### src/rtl/uart_tx_pkg.sv
// Shared definitions for the uart_tx_gen2 transmitter.
//   state_e      : transmitter FSM encoding
//   wls_e        : word-length-select encodings (wls = word length - 5)
//   OSR/DW       : defaults and legal limits for the top-level parameters
//   wlen_of()    : maps a wls code to the effective word length, clamped to DW
package uart_tx_pkg;

  localparam int unsigned OSR_DEF  = 16;
  localparam int unsigned OSR_MIN  = 4;
  localparam int unsigned OSR_MAX  = 16;
  localparam int unsigned DW_DEF   = 9;
  localparam int unsigned DW_MIN   = 5;
  localparam int unsigned DW_MAX   = 9;
  localparam int unsigned WLEN_MIN = 5;

  typedef enum logic [2:0] {
    IDLE   = 3'd0,
    START  = 3'd1,
    DATA   = 3'd2,
    PARITY = 3'd3,
    STOP   = 3'd4
  } state_e;

  typedef enum logic [2:0] {
    WLS_5 = 3'd0,
    WLS_6 = 3'd1,
    WLS_7 = 3'd2,
    WLS_8 = 3'd3,
    WLS_9 = 3'd4
  } wls_e;

  // Codes beyond what DW can carry select the widest word DW supports.
  function automatic logic [3:0] wlen_of(input logic [2:0] wls, input int unsigned dw);
    logic [2:0] max_wls;
    max_wls = 3'(dw - WLEN_MIN);
    return (wls > max_wls) ? 4'(dw) : 4'(WLEN_MIN) + 4'(wls);
  endfunction

endpackage

### src/rtl/uart_tx_gen2_if.sv
// Write handshake between a producer and the uart_tx_gen2 transmitter.
//   tx_valid : producer has a word to send
//   tx_data  : word to send (DW bits, LSB transmitted first)
//   tx_ready : transmitter can accept a word this cycle
// Modports: master = producer, slave = transmitter.
interface uart_tx_gen2_if #(
  parameter int unsigned DW = 9
) ();
  logic          tx_valid;
  logic [DW-1:0] tx_data;
  logic          tx_ready;

  modport master (output tx_valid, output tx_data, input tx_ready);
  modport slave  (input tx_valid, input tx_data, output tx_ready);
endinterface

### src/rtl/uart_tx_osr_cnt.sv
// Oversample counter for uart_tx_gen2.
//   pclk, preset : clock and synchronous active-high reset
//   i_en         : count enable; counter is held at 0 while low
//   bclk         : oversample tick, one pclk wide
//   o_bit_end    : last tick of a full bit (bclk & cnt == OSR-1)
//   o_half_end   : last tick of a half bit (bclk & cnt == OSR/2-1)
module uart_tx_osr_cnt #(
  parameter int unsigned OSR = 16
) (
  input  logic pclk,
  input  logic preset,
  input  logic i_en,
  input  logic bclk,
  output logic o_bit_end,
  output logic o_half_end
);

  localparam int unsigned CW = $clog2(OSR);

  logic [CW-1:0] r_cnt;

  assign o_bit_end  = bclk && (r_cnt == CW'(OSR - 1));
  assign o_half_end = bclk && (r_cnt == CW'(OSR / 2 - 1));

  always_ff @(posedge pclk) begin
    if (preset || !i_en) begin
      r_cnt <= '0;
    end else if (o_bit_end) begin
      r_cnt <= '0;
    end else if (bclk) begin
      r_cnt <= r_cnt + CW'(1);
    end
  end

endmodule

### src/rtl/uart_tx_gen2.sv
// UART transmitter with configurable word length, parity and stop bits.
// Parameters: OSR (bclk ticks per bit, even, 4..16), DW (max data width, 5..9).
// Ports:
//   pclk, preset         : clock, synchronous active-high reset
//   bclk                 : one-pclk-wide oversample tick at OSR x baud
//   tx_if (slave)        : tx_valid / tx_data / tx_ready write handshake
//   wls                  : word length select (5 + wls, clamped to DW)
//   pen, eps, sp, stb    : parity enable, even parity, stick parity, 2-stop select
//   brk                  : break request (active only with UART_TX_BREAK_EN)
//   tx_busy, tx_done     : frame in progress, one-cycle end-of-frame pulse
//   uart_txd             : registered serial output, idles high
// Build option: define UART_TX_BREAK_EN to enable break generation on brk.
module uart_tx_gen2
  import uart_tx_pkg::*;
#(
  parameter int unsigned OSR = OSR_DEF,
  parameter int unsigned DW  = DW_DEF
) (
  input  logic           pclk,
  input  logic           preset,
  input  logic           bclk,
  uart_tx_gen2_if.slave  tx_if,
  input  logic [2:0]     wls,
  input  logic           pen,
  input  logic           eps,
  input  logic           sp,
  input  logic           stb,
  input  logic           brk,
  output logic           tx_busy,
  output logic           tx_done,
  output logic           uart_txd
);

  if (OSR < OSR_MIN || OSR > OSR_MAX || (OSR % 2) != 0 || DW < DW_MIN || DW > DW_MAX) begin : g_bad_param
    $error("uart_tx_gen2: OSR must be even in 4..16 and DW in 5..9");
  end

  state_e        r_state;
  logic [DW-1:0] r_shift;
  logic [3:0]    r_bitcnt;
  logic [3:0]    r_wlen;
  logic          r_pen;
  logic          r_stb;
  logic          r_par;
  logic          r_txd;
  logic          r_done;

  state_e        w_state_nxt;
  logic [DW-1:0] w_shift_nxt;
  logic [3:0]    w_bitcnt_nxt;
  logic          w_txd_nxt;
  logic          w_stop_end;
  logic          w_accept;
  logic          w_bit_end;
  logic          w_half_end;
  logic [3:0]    w_wlen_in;
  logic [DW-1:0] w_mask;
  logic          w_par_data;
  logic          w_par_in;

  assign tx_if.tx_ready = (r_state == IDLE) && !preset;
  assign w_accept       = tx_if.tx_valid && tx_if.tx_ready;
  assign tx_busy        = (r_state != IDLE);
  assign tx_done        = r_done;
  assign uart_txd       = r_txd;

  uart_tx_osr_cnt #(
    .OSR (OSR)
  ) u_osr_cnt (
    .pclk       (pclk),
    .preset     (preset),
    .i_en       (r_state != IDLE),
    .bclk       (bclk),
    .o_bit_end  (w_bit_end),
    .o_half_end (w_half_end)
  );

  // Parity bit is resolved at accept time from the incoming word, so the
  // frame never depends on config inputs after the handshake.
  assign w_wlen_in = wlen_of(wls, DW);

  always_comb begin
    w_mask = '0;
    for (int unsigned i = 0; i < DW; i++) begin
      w_mask[i] = (i < 32'(w_wlen_in));
    end
    w_par_data = ^(tx_if.tx_data & w_mask);
    if (sp) begin
      w_par_in = ~eps;
    end else begin
      w_par_in = eps ? w_par_data : ~w_par_data;
    end
  end

  always_comb begin
    w_state_nxt  = r_state;
    w_shift_nxt  = r_shift;
    w_bitcnt_nxt = r_bitcnt;
    w_stop_end   = 1'b0;
    unique case (r_state)
      IDLE: begin
        if (w_accept) begin
          w_state_nxt  = START;
          w_shift_nxt  = tx_if.tx_data;
          w_bitcnt_nxt = '0;
        end
      end
      START: begin
        if (w_bit_end) begin
          w_state_nxt  = DATA;
          w_bitcnt_nxt = '0;
        end
      end
      DATA: begin
        if (w_bit_end) begin
          if (r_bitcnt == r_wlen - 4'd1) begin
            w_state_nxt  = r_pen ? PARITY : STOP;
            w_bitcnt_nxt = '0;
          end else begin
            w_bitcnt_nxt = r_bitcnt + 4'd1;
            w_shift_nxt  = r_shift >> 1;
          end
        end
      end
      PARITY: begin
        if (w_bit_end) begin
          w_state_nxt  = STOP;
          w_bitcnt_nxt = '0;
        end
      end
      STOP: begin
        // Second stop period is a half bit for 5-bit words, a full bit otherwise.
        if (!r_stb) begin
          w_stop_end = w_bit_end;
        end else if (r_bitcnt == '0) begin
          if (w_bit_end) w_bitcnt_nxt = 4'd1;
        end else if (r_wlen == 4'(WLEN_MIN)) begin
          w_stop_end = w_half_end;
        end else begin
          w_stop_end = w_bit_end;
        end
        if (w_stop_end) w_state_nxt = IDLE;
      end
      default: w_state_nxt = IDLE;
    endcase
  end

  // Line level is derived from the next state so uart_txd is a plain flop.
  always_comb begin
    w_txd_nxt = 1'b1;
    unique case (w_state_nxt)
      START:   w_txd_nxt = 1'b0;
      DATA:    w_txd_nxt = w_shift_nxt[0];
      PARITY:  w_txd_nxt = r_par;
      default: w_txd_nxt = 1'b1;
    endcase
  end

`ifndef UART_TX_BREAK_EN
  logic w_unused_brk;
  assign w_unused_brk = brk;
`endif

  always_ff @(posedge pclk) begin
    if (preset) begin
      r_state  <= IDLE;
      r_shift  <= '0;
      r_bitcnt <= '0;
      r_wlen   <= '0;
      r_pen    <= 1'b0;
      r_stb    <= 1'b0;
      r_par    <= 1'b0;
      r_txd    <= 1'b1;
      r_done   <= 1'b0;
    end else begin
      r_state  <= w_state_nxt;
      r_shift  <= w_shift_nxt;
      r_bitcnt <= w_bitcnt_nxt;
      r_done   <= w_stop_end;
`ifdef UART_TX_BREAK_EN
      r_txd    <= brk ? 1'b0 : w_txd_nxt;
`else
      r_txd    <= w_txd_nxt;
`endif
      if (w_accept) begin
        r_wlen <= w_wlen_in;
        r_pen  <= pen;
        r_stb  <= stb;
        r_par  <= w_par_in;
      end
    end
  end

endmodule

### src/flat_wrapper.sv
// flat-port wrapper written by rule: the top's interface ports become plain ports
module uart_tx_gen2_flat import uart_tx_pkg::*;
#(
  parameter int unsigned OSR = OSR_DEF,
  parameter int unsigned DW  = DW_DEF
)
  (pclk, preset, bclk, wls, pen, eps, sp, stb, brk, tx_busy, tx_done, uart_txd, tx_if_tx_valid, tx_if_tx_data, tx_if_tx_ready);
  uart_tx_gen2_if #(.DW(DW)) tx_if_i ();
  input  logic pclk;
  input  logic preset;
  input  logic bclk;
  input  logic [2:0] wls;
  input  logic pen;
  input  logic eps;
  input  logic sp;
  input  logic stb;
  input  logic brk;
  output logic tx_busy;
  output logic tx_done;
  output logic uart_txd;
  input wire logic [$bits(tx_if_i.tx_valid)-1:0] tx_if_tx_valid;
  input wire logic [$bits(tx_if_i.tx_data)-1:0] tx_if_tx_data;
  output wire logic [$bits(tx_if_i.tx_ready)-1:0] tx_if_tx_ready;
  assign tx_if_i.tx_valid = tx_if_tx_valid;
  assign tx_if_i.tx_data = tx_if_tx_data;
  assign tx_if_tx_ready = tx_if_i.tx_ready;
  uart_tx_gen2 #(.OSR(OSR), .DW(DW)) u_core (.pclk(pclk), .preset(preset), .bclk(bclk), .tx_if(tx_if_i), .wls(wls), .pen(pen), .eps(eps), .sp(sp), .stb(stb), .brk(brk), .tx_busy(tx_busy), .tx_done(tx_done), .uart_txd(uart_txd));
endmodule
### config.mk
export PLATFORM = asap7
export DESIGN_NAME = uart_tx_gen2_flat
export DESIGN_NICKNAME = d
export VERILOG_FILES = /design/src/rtl/uart_tx_pkg.sv /design/src/rtl/uart_tx_gen2_if.sv /design/src/rtl/uart_tx_osr_cnt.sv /design/src/rtl/uart_tx_gen2.sv /design/src/flat_wrapper.sv
export SDC_FILE = /design/constraint.sdc
export NUM_CORES = 1
export LEC_CHECK = 0
export BUFFER_PORTS_ARGS = -buffer_cell BUFx4_ASAP7_75t_R
export CAP_MARGIN = 20
export CORE_ASPECT_RATIO = 0.75
export CORE_MARGIN = 3
export CORE_UTILIZATION = 40
export CORNER = WC
export DETAILED_ROUTE_END_ITERATION = 10
export REMOVE_ABC_BUFFERS = 1
export SYNTH_ARGS = -nofsm -noshare
export SYNTH_HDL_FRONTEND = slang
export SYNTH_SLANG_ARGS = --single-unit
### constraint.sdc
# times in ps, capacitances in fF
create_clock -name pclk -period 522 [get_ports pclk]
set_clock_uncertainty 10 [all_clocks]
set_input_delay 26.1 -clock pclk [delete_from_list [all_inputs] [get_ports pclk]]
set_output_delay 26.1 -clock pclk [all_outputs]
set_load 1 [all_outputs]
==> results of run 1 <==
==> critical path, cell delays in order, from the launching register on <==
cell      delay (ps)
DFFHQNx1         113
AND3x1            52
XNOR2x2           54
OA211x2           57
OR3x1             72
BUFx6f            43
OA21x2            39
OA21x2            31
NOR2x2            14
==> power by group through the flow <==
stage,Clock [mW],Combinational [mW],Sequential [mW]
finish,0.0395,0.0315,0.0577
global route,0.0419,0.0332,0.0579
CTS,0.0398,0.0317,0.0577
detailed placement,0,0.0306,0.0599
global placement,0,0.0306,0.0599
floorplan,0,0.0215,0.0599
==> layout make-up <==
| class | instances | area, um^2 |
|---|---|---|
| fillers | 352 | 31.5 |
| inverters | 26 | 1.14 |
| clock buffers | 8 | 0.846 |
| multi-input cells | 151 | 16.0 |
| repair buffers | 40 | 3.67 |
| well taps | 50 | 1.46 |
| flip-flops and latches | 29 | 8.46 |
==> cells by family after synthesis <==
family          after synthesis  share of synthesized area, %
compound gates               55                          22.9
flops                        29                          31.9
xor+xnor                     12                          7.37
buf+inv                      35                          7.59
simple gates                 84                          30.2
==> per-layer routing <==
| metal | up-vias | wire length, um | GRT usage (%) |
|---|---|---|---|
| M7 | - | 0 | 0 |
| M6 | 0 | 0 | 0 |
| M5 | 0 | 26 | 1.22 |
| M4 | 25 | 35 | 1.28 |
| M3 | 67 | 233 | 5.88 |
| M2 | 1023 | 214 | 6.79 |
| M1 | 803 | - | - |
==> synth_stat cells, types with 2 or more instances <==
master,number
NAND2x1,21
AND3x1,13
NOR2x1,11
INVx1,26
OA211x2,5
AND4x1,4
BUFx2,6
OA21x2,22
XNOR2x2,5
OR3x1,14
BUFx6f,3
XOR2x2,5
OAI21x1,5
AO221x1,2
AO21x1,11
DFFHQNx1,29
AND2x2,5
AOI211x1,2
NOR2x2,7
AOI21x1,6
OR4x1,6
==> stage by stage <==
stage          cell area, um^2  utilization (%)
6_report                  31.6             50.1
5_1_grt                   31.6             50.1
4_1_cts                   31.6             50.1
3_5_place_dp              30.2             48.0
3_3_place_gp              30.2             48.0
2_1_floorplan             25.6                -
==> path summary, 6_finish.rpt <==
kind,slack (ps),to,startpoint,cells past startpoint
worst max register to register,15,u_core.r_shift[4],u_core.r_wlen[1],8
worst min-delay path,2,u_core.r_wlen[0],wls[0],3
worst max-delay path,15,u_core.r_shift[4],u_core.r_wlen[1],8
worst min register to register,87,u_core.r_wlen[0],u_core.r_wlen[0],1
==> registers in the layout (all words and copies together) (netlist names) <==
register / count
u_core.r_bitcnt: 4
u_core.r_shift: 9
u_core.r_state: 3
u_core.tx_done: 1
u_core.r_par: 1
u_core.uart_txd: 1
u_core.r_stb: 1
u_core.r_pen: 1
u_core.u_osr_cnt.r_cnt: 4
u_core.r_wlen: 4
==> what timing repair did <==
item | CTS | global route
endpoints found under the hold margin | 7 | 0
endpoints found under the setup margin | 0 | 0
hold buffers | 7 | 0
==> metrics.md, run 1 <==
| Metric | Value |
|---|---|
| Reg clk slew, reported paths | `41 ps` |
| Tot Pwr | `0.129 mW` |
| Final antenna-violating net count | `0` |
| Netlist cell types | `28` |
| LEAKAGE | `399 nW` |
| Gpl congestion | `0.543` |
| Share of cells above drive strength 1 | `between 30 and 40%` |
| Switching pwr | `roughly 0.034 mW` |
| P_int | `0.0943 mW` |
| IO Port Bufs | `23` |
| Die area | `between 200 and 250 um^2` |
| Setup Crit Path Kind | `reg -> reg` |
| Post-route setup slack | `15.0 ps` |
| Row cnt | `25` |
| Max transition margin | `47.2%` |
| Hold/Removal Path Class | `in -> reg` |
| Final Hold Viols | `0` |
| Comb pwr share | `24.4%` |
| Data arrival, critical path | `550 ps` |
| Element type at the critical path start | `register` |
| Final hold slack | `roughly 2.2 ps` |
| Average size of a mapped cell | `around 0.12 um^2` |
| Non-filler cells, final | `just over 300` |
| Ys async rst share | `0%` |
| Vias in the first global route | `roughly 1,800` |
| Core region area | `between 60 and 70 um^2` |
| Remaining Overflow, GRT | `0` |
| Seq/Total Area, Yosys | `31.9%` |
| Most used DFF post-synth | `DFFHQNx1` |
| Vias per cell | `6.31` |
| Final period utilization | `between 90% and 100%` |
| Area leader, netlist | `DFFHQNx1` |
| WL/cell | `~1.7 um` |
| Yosys warns | `1` |
| First-pass GRT wire length | `828 um` |
| Max-Cap Viols | `0` |
| IO Count | `25` |
| # Post-CTS Setup Buffers | `0` |
| Clock Latency Late Sink | `~76 ps` |
| DP Cell Count | `289` |
| Synth-to-Final Area Change | `19.3%` |
| Worst Setup Slack post-DPL | `21.9 ps` |
| Pwr/cell area | `4070 nW/um^2` |
| Chip height | `13.0 um` |
| DR vias | `1,918` |
| Total negative slack | `0 ps` |
| Share of total power in sequential cells | `44.8%` |
| CP required | `roughly 570 ps` |
| Detailed Route WL | `510 um` |
| Fmax | `1970 MHz` |
| #FFs+latches synth | `29` |
| Drt pass-1 iters | `2` |
| Number of H-tree levels | `2` |
| Clock sinks | `29` |
| GRT Total Usage | `3.13%` |
| CTS Buffer Depth | `2` |
| Clock share of power | `30.7%` |
| Crit-path max FO | `7` |
| Post-synth top area share | `31.9%` |
| Post-cts resize count | `0` |
| Root Driver | `BUFx2` |
| Crit. End Element | `register` |
| Cell Area, Synth | `between 20 and 30 um^2` |
| Switching Share | `between 20% and 30%` |
| Initial DRC Count | `27` |
| Slew @ Worst Pin | `169 ps` |
| Largest net degree at the start of global routing | `19` |
| Number of max-slew violations in the final report | `0` |
| Commonest non-fill, non-tap cell in the layout | `DFFHQNx1` |
| Hpwl dp | `404 um` |
| Outcome | `complete, no violations` |
| Final count of negative-setup-slack endpoints | `0` |
| Max VDD drop | `about 1.0 mV` |
| CTS tree | `done` |
| Cells after Synth | `215` |
| Most frequent cells in the layout | `29 x DFFHQNx1, 26 x INVx1, 23 x BUFx4, 22 x OA21x2` |
| CTS Buf Count | `5` |
| Die X | `15.4 um` |
| Initial core utilization | `42.0%` |
| Antenna cells | `0` |
| Leading post-synthesis cells by cell area | `DFFHQNx1 32%, OA21x2 8.5%, NAND2x1 6.9%, OR3x1 4.6%, AND3x1 4.3%` |
| Remaining DRCs | `0` |
| Final layout net count | `274` |
| RSZ-0062 raised after global routing | `no` |
| Tmin final | `slightly above 500 ps` |
Power figures use the tool's default switching activity.
==> inputs of run 2 (changes only) <==
--- a/config.mk
+++ b/config.mk
@@ -15,4 +15,6 @@
 export REMOVE_ABC_BUFFERS = 1
 export SYNTH_ARGS = -nofsm -noshare
 export SYNTH_HDL_FRONTEND = slang
+export SYNTH_HIERARCHICAL = 1
+export SYNTH_MINIMUM_KEEP_SIZE = 0
 export SYNTH_SLANG_ARGS = --single-unit
==> metrics.md, run 2 <==
| Metric | Value |
|---|---|
| Cells along the critical path | `XOR2x1 > OR3x1 > AO31x2 > OA21x2 > AO21x2 > OA211x2 > AOI211x1` |
| Final count of negative-setup-slack endpoints | `0 (unchanged)` |
| Number of max-slew violations in the final report | `0 (unchanged)` |
| Crit-path max FO | `8 (+1)` |
| Post-synth top area share | `31.2% (-0.72 points)` |
| Largest family of logic cells by synthesized area | `compound AO/OA/AOI/OAI gates` |
| Clock Latency Late Sink | `73 ps (-3 ps)` |
| CTS Buffer Depth | `2 (unchanged)` |
| RSZ-0062 raised after global routing | `no` |
| Leading post-synthesis cells by cell area | `DFFHQNx1 31%, XNOR2x2 5.9%, AOI211x1 5.2%, NAND2x1 4.8%, OA211x2 4.7%` |
| Hold/Removal Path Class | `in -> reg` |
| Crit path largest cell delay | `116 ps (+4 ps)` |
| CP required | `561 ps (-5 ps)` |
| Clock sinks | `29 (unchanged)` |
| Element type at the critical path start | `register` |
| # fillers | `357 (+1.4%)` |
| Most frequent cells in the layout | `29 x INVx1, 29 x DFFHQNx1, 23 x BUFx4, 21 x BUFx2, 15 x NAND2x1` |
| Number of H-tree levels | `2 (unchanged)` |
| Seq/Total Area, Yosys | `31.2% (-0.72 points)` |
| Comb pwr share | `25.0% (+0.6 points)` |
| CTS tree | `done` |
| Initial core utilization | `42.5% (+0.48 points)` |
| Vias per cell | `6.50 (+3.1%)` |
| Chip height | `13.1 um (+0.62%)` |
| WL M2 | `230 um (+7.5%)` |
| Final Hold Viols | `0 (unchanged)` |
| Post-cts resize count | `0 (unchanged)` |
| Final period utilization | `93.8% (-3.3 points)` |
| M3 WL | `220 um (-5.6%)` |
| Share of cells above drive strength 1 | `40.5% (+1.5 points)` |
| Crit. End Element | `register` |
| WL/cell | `1.79 um (+7.0%)` |
| Antenna cells | `0 (unchanged)` |
| Tmin final | `490 ps (-17.3 ps)` |
| LEAKAGE | `378 nW (-5.1%)` |
| Data arrival, critical path | `529 ps (-22 ps)` |
| Fmax | `2040 MHz (+3.5%)` |
| Cells after Synth | `211 (-1.9%)` |
| Cell Area, Synth | `27.1 um^2 (+2.3%)` |
| Compound-Gate Fraction of Synth Area | `28.3% (+5.4 points)` |
| Die area | `204 um^2 (+1.3%)` |
| Drt pass-1 iters | `3 (+1)` |
| Slew @ Worst Pin | `176 ps (+6.57 ps)` |
| IO Port Bufs | `23 (unchanged)` |
| Row cnt | `25 (unchanged)` |
| Netlist cell types | `36 (+29%)` |
| GRT Total Usage | `3.19% (+0.062 points)` |
| P_int | `0.0834 mW (-12%)` |
| Pwr/cell area | `3620 nW/um^2 (-11%)` |
| Switching pwr | `0.0319 mW (-6.2%)` |
| Largest net degree at the start of global routing | `22 (+3)` |
| Die X | `15.5 um (+0.70%)` |
| Max transition margin | `45.1% (-2.1 points)` |
| Slowest stage cell, crit path | `DFFHQNx1` |
| #FFs+latches synth | `29 (unchanged)` |
| Setup Crit Path Kind | `reg -> reg` |
| Hpwl dp | `410 um (+1.5%)` |
| XOR/XNOR Fraction of Synth Area | `7.75% (+0.37 points)` |
| Remaining Overflow, GRT | `0 (unchanged)` |
| Ys async rst share | `0% (unchanged)` |
| Outcome | `complete, no violations` |
| Switching Share | `27.6% (+1.2 points)` |
| Gpl congestion | `0.526 (-3.0%)` |
| Adder-cell share of the synthesized area | `0% (unchanged)` |
| Share of total power in sequential cells | `50.1% (+5.3 points)` |
| Total negative slack | `0 ps (unchanged)` |
| Reg clk slew, reported paths | `43 ps (+2 ps)` |
| Synth-to-Final Area Change | `17.7%` |
| Max reg flops | `9 (unchanged)` |
| CTS Buf Count | `5 (unchanged)` |
| Most used DFF post-synth | `DFFHQNx1` |
| Average size of a mapped cell | `0.128 um^2 (+4.2%)` |
| Remaining DRCs | `0 (unchanged)` |
| Core region area | `63.8 um^2 (+1.2%)` |
| Final layout net count | `267 (-2.6%)` |
| Tot Pwr | `0.116 mW (-10%)` |
| First-pass GRT wire length | `855 um (+3.3%)` |
| Root Driver | `BUFx2` |
| Most flop-heavy register | `u_core/r_shift` |
| Clock share of power | `24.9% (-5.8 points)` |
| Area leader, netlist | `DFFHQNx1` |
| Vias in the first global route | `1,822 (+1.3%)` |
| Max VDD drop | `0.922 mV (-12%)` |
| DR WL M4 | `49 um (+40%)` |
| Most instantiated cells after synthesis | `29 x DFFHQNx1, 29 x INVx1, 15 x NAND2x1` |
| Initial DRC Count | `33 (+22%)` |
| Max-Cap Viols | `0 (unchanged)` |
| Yosys warns | `34 (+33)` |
| Final antenna-violating net count | `0 (unchanged)` |
| Simple-gate portion of the synthesized area | `25.3% (-4.9 points)` |
| Detailed Route WL | `533 um (+4.5%)` |
| IO Count | `25 (unchanged)` |
| DR vias | `1,931 (+0.68%)` |
## run 2: cell types whose count changed after synthesis, sizes merged, moves of 4 or more
cell    delta
AOI211     +6
OA21      -12
OA211      +6
NOR2       -7
NAND2      -5
XNOR2      +4
INV        +4
## run 2: final cells by class
type | count | area, um^2 | share of cell area, %
multi-input cells | 143 | 16.6 | 52.1
flip-flops and latches | 29 | 8.46 | 26.5
repair buffers | 37 | 3.44 | 10.8
well taps | 50 | 1.46 | 4.57
inverters | 30 | 1.34 | 4.20
clock buffers | 8 | 0.583 | 1.83
## run 2: per-stage QoR
step	setup WS [ps]	util, %	area [um^2]	cells	hold slack (ps)
floorplan	7.63	-	26.4	202	7.42
global placement	36.6	48.5	31.0	284	67.4
detailed placement	37.7	48.5	31.0	284	67.9
CTS	31.2	50.0	31.9	297	3.72
global route	18.3	50.0	31.9	297	0.218
finish	32.3	50.0	31.9	297	7.14
## run 2: critical path: cells and delay by family (launching register included)
family | cells | cell delay [ps]
simple gates | 1 | 50
xor+xnor | 1 | 53
compound gates | 5 | 234
flops | 1 | 116
## run 2: logic make-up after synthesis
kind of cell / count (synthesis)
xor gates and xnor gates: 13
AOI/OAI and AO/OA: 60
buffers and inverters: 39
DFF: 29
and+or+nand+nor: 70
## run 2: what timing repair did
item,CTS,global route
endpoints found under the hold margin,4,0
hold buffers,5,0
setup buffers,0,0
## run 2: power groups by stage
stage	combinational [mW]	clock (mW)	sequential, mW
finish	0.0289	0.0288	0.0580
global route	0.0304	0.0311	0.0582
CTS	0.0291	0.0295	0.0580
detailed placement	0.0283	0	0.0601
global placement	0.0282	0	0.0601
floorplan	0.0203	0	0.0597
## run 2: path summary, 6_finish.rpt
path / slack, ps / depth (start not counted) / from / endpoint
hold reg to reg: 74 / 1 / u_core/r_shift[7] / u_core/r_shift[7]
hold / removal: 7 / 4 / tx_if_tx_data[8] / u_core/r_shift[8]
setup reg to reg: 32 / 7 / u_core/r_wlen[1] / u_core/r_shift[7]
setup / recovery: 32 / 7 / u_core/r_wlen[1] / u_core/r_shift[7]
## run 2: layer usage
layer,global-route usage (%),part of all wire (%)
M2,7.15,43
M7,0,0
M6,0,0
M5,1.56,6.0
M4,1.86,9.2
M3,5.15,41
==> inputs of run 3 (changes only) <==
==> constraint.sdc (replaced) <==
# times in ps, capacitances in fF
create_clock -name pclk -period 522 [get_ports pclk]
set_clock_uncertainty 10 [all_clocks]
set_input_delay 52.2 -clock pclk [delete_from_list [all_inputs] [get_ports pclk]]
set_output_delay 52.2 -clock pclk [all_outputs]
set_load 1 [all_outputs]
==> metrics.md, run 3 (synthesis results as in run 2) <==
| Metric | Value |
|---|---|
| Most frequent cells in the layout | `29 x INVx1, 29 x DFFHQNx1, 23 x BUFx4, 17 x BUFx2, 15 x NAND2x1` |
| Core region area | `63.8 um^2 (unchanged)` |
| Final layout net count | `265 (-0.75%)` |
| Fmax | `2020 MHz (-0.89%)` |
| Total negative slack | `0 ps (unchanged)` |
| Tmin final | `494 ps (+4.41 ps)` |
| WL M2 | `237 um (+3.0%)` |
| Remaining DRCs | `0 (unchanged)` |
| Reg clk slew, reported paths | `44 ps (about the same)` |
| Clock sinks | `29 (unchanged)` |
| Reg2reg path depth | `7 (unchanged)` |
| Final count of negative-setup-slack endpoints | `0 (unchanged)` |
| Row cnt | `25 (unchanged)` |
| Drt pass-1 iters | `3 (unchanged)` |
| IO Count | `25 (unchanged)` |
| Vias per cell | `6.36 (-2.2%)` |
| Reg-to-reg slack, setup | `28 ps (-4 ps)` |
| Root Driver | `BUFx2` |
| Number of max-slew violations in the final report | `0 (unchanged)` |
| Remaining Overflow, GRT | `0 (unchanged)` |
| DR WL M4 | `49 um (unchanged)` |
| Cells along the critical path | `XOR2x1 > OR3x1 > AO31x2 > OA21x2 > AO21x2 > OA211x2 > AOI211x1` |
| Post-cts resize count | `0 (unchanged)` |
| Chip height | `13.1 um (unchanged)` |
| CTS Buffer Depth | `2 (unchanged)` |
| Detailed Route WL | `517 um (-3.0%)` |
| # Post-CTS Setup Buffers | `0 (unchanged)` |
| Outcome | `complete, no violations` |
| Crit path largest cell delay | `117 ps (about the same)` |
| Largest net degree at the start of global routing | `21 (-4.5%)` |
| Post-route cell area | `31.9 um^2 (unchanged)` |
| Max transition margin | `46.9% (+1.8 points)` |
| IO Port Bufs | `23 (unchanged)` |
| Die area | `204 um^2 (unchanged)` |
| Hold depth | `2 (-2)` |
| Data arrival, critical path | `532 ps (+3 ps)` |
| Slowest stage cell, crit path | `DFFHQNx1` |
| Pwr/cell area | `3860 nW/um^2 (+6.6%)` |
| Number of H-tree levels | `2 (unchanged)` |
| Max reg flops | `9 (unchanged)` |
| Share of cells above drive strength 1 | `40.0% (-0.49 points)` |
| Register area | `8.46 um^2 (unchanged)` |
| CTS Buf Count | `5 (unchanged)` |
| WL/cell | `1.75 um (-2.3%)` |
| CP required | `560 ps (about the same)` |
| Hold/Removal Path Class | `in -> reg` |
| Clock Latency Late Sink | `73 ps (about the same)` |
| Antenna cells | `0 (unchanged)` |
| First-pass GRT wire length | `834 um (-2.5%)` |
| Gpl congestion | `0.523 (-0.61%)` |
| Post-route setup slack | `27.9 ps (-4.41 ps)` |
| Setup Crit Path Kind | `reg -> reg` |
| # hold bufs at CTS | `0 (-5)` |
| CP Buf/Inv Count | `0 (unchanged)` |
| Crit-path max FO | `8 (unchanged)` |
| Worst Setup Slack post-DPL | `35.2 ps (-2.47 ps)` |
| LEAKAGE | `380 nW (+0.36%)` |
| Most flop-heavy register | `u_core/r_shift` |
| Final Hold Viols | `0 (unchanged)` |
| Slew @ Worst Pin | `170 ps (-5.70 ps)` |
| Initial core utilization | `42.5% (unchanged)` |
| Multi-input logic area | `16.6 um^2 (unchanged)` |
| Max VDD drop | `1.29 mV (+40%)` |
| RSZ-0062 raised after global routing | `no` |
| Initial DRC Count | `48 (+45%)` |
| M3 WL | `203 um (-7.7%)` |
| Synth-to-Final Area Change | `17.7% (unchanged)` |
| Crit. End Element | `register` |
| Hpwl dp | `415 um (+1.2%)` |
| Max-Cap Viols | `0 (unchanged)` |
| Final antenna-violating net count | `0 (unchanged)` |
| GRT Total Usage | `3.09% (-0.11 points)` |
| # fillers | `336 (-5.9%)` |
| Element type at the critical path start | `register` |
| Post-DP Area | `31.1 um^2 (+0.47%)` |
| Critical path depth in cells | `7 (unchanged)` |
| DR vias | `1,875 (-2.9%)` |
| Die X | `15.5 um (unchanged)` |
| CTS tree | `done` |
| Final period utilization | `94.7% (+0.85 points)` |
| Vias in the first global route | `1,745 (-4.2%)` |
| Delay-heaviest family, CP | `compound AO/OA/AOI/OAI gates` |
==> run 3: final cells by class <==
cell class / count / area share, %
clock buffer: 8 / 2.51
inverter: 30 / 4.20
multi-input combinational: 143 / 52.1
sequential: 29 / 26.5
tap: 50 / 4.57
timing repair buffer: 35 / 10.1
==> run 3: final timing paths <==
kind | start | endpoint
worst max-delay path | u_core/r_wlen[1] | u_core/r_shift[7]
worst min-delay path | stb | u_core/r_stb
worst max register to register | u_core/r_wlen[1] | u_core/r_shift[7]
worst min register to register | u_core/r_shift[3] | u_core/r_shift[3]
==> run 3: worst register-to-register path, delay by kind of cell, from the launching register on <==
family                    cells  stage delay (ps)
DFF                           1              117
xor gates and xnor gates      1               53
AOI/OAI and AO/OA             5              238
and+or+nand+nor               1               51
==> run 3: power by group <==
part           internal, mW  switching, mW  leakage, nW
sequential           0.0551        0.00246         77.3
combinational        0.0159         0.0124          290
clock                0.0193         0.0177         12.7
total                0.0903         0.0325          380
==> run 3: stage by stage <==
step / power, mW / utilization, % / std cells / hold slack, ps
floorplan: 0.0801 / - / 202 / 33.5
global placement: 0.0885 / 48.8 / 287 / 74.1
detailed placement: 0.0885 / 48.8 / 287 / 73.8
CTS: 0.124 / 50.0 / 295 / 5.27
global route: 0.128 / 50.0 / 295 / 0.727
finish: 0.123 / 50.0 / 295 / 7.14
==> run 3: routing by layer <==
layer	up-vias	track usage, %	share of wire (%)
M5	0	1.19	5.2
M6	0	0	0
M1	798	-	-
M4	16	2.01	9.5
M2	999	7.39	46
M7	-	0	0
M3	62	4.63	39
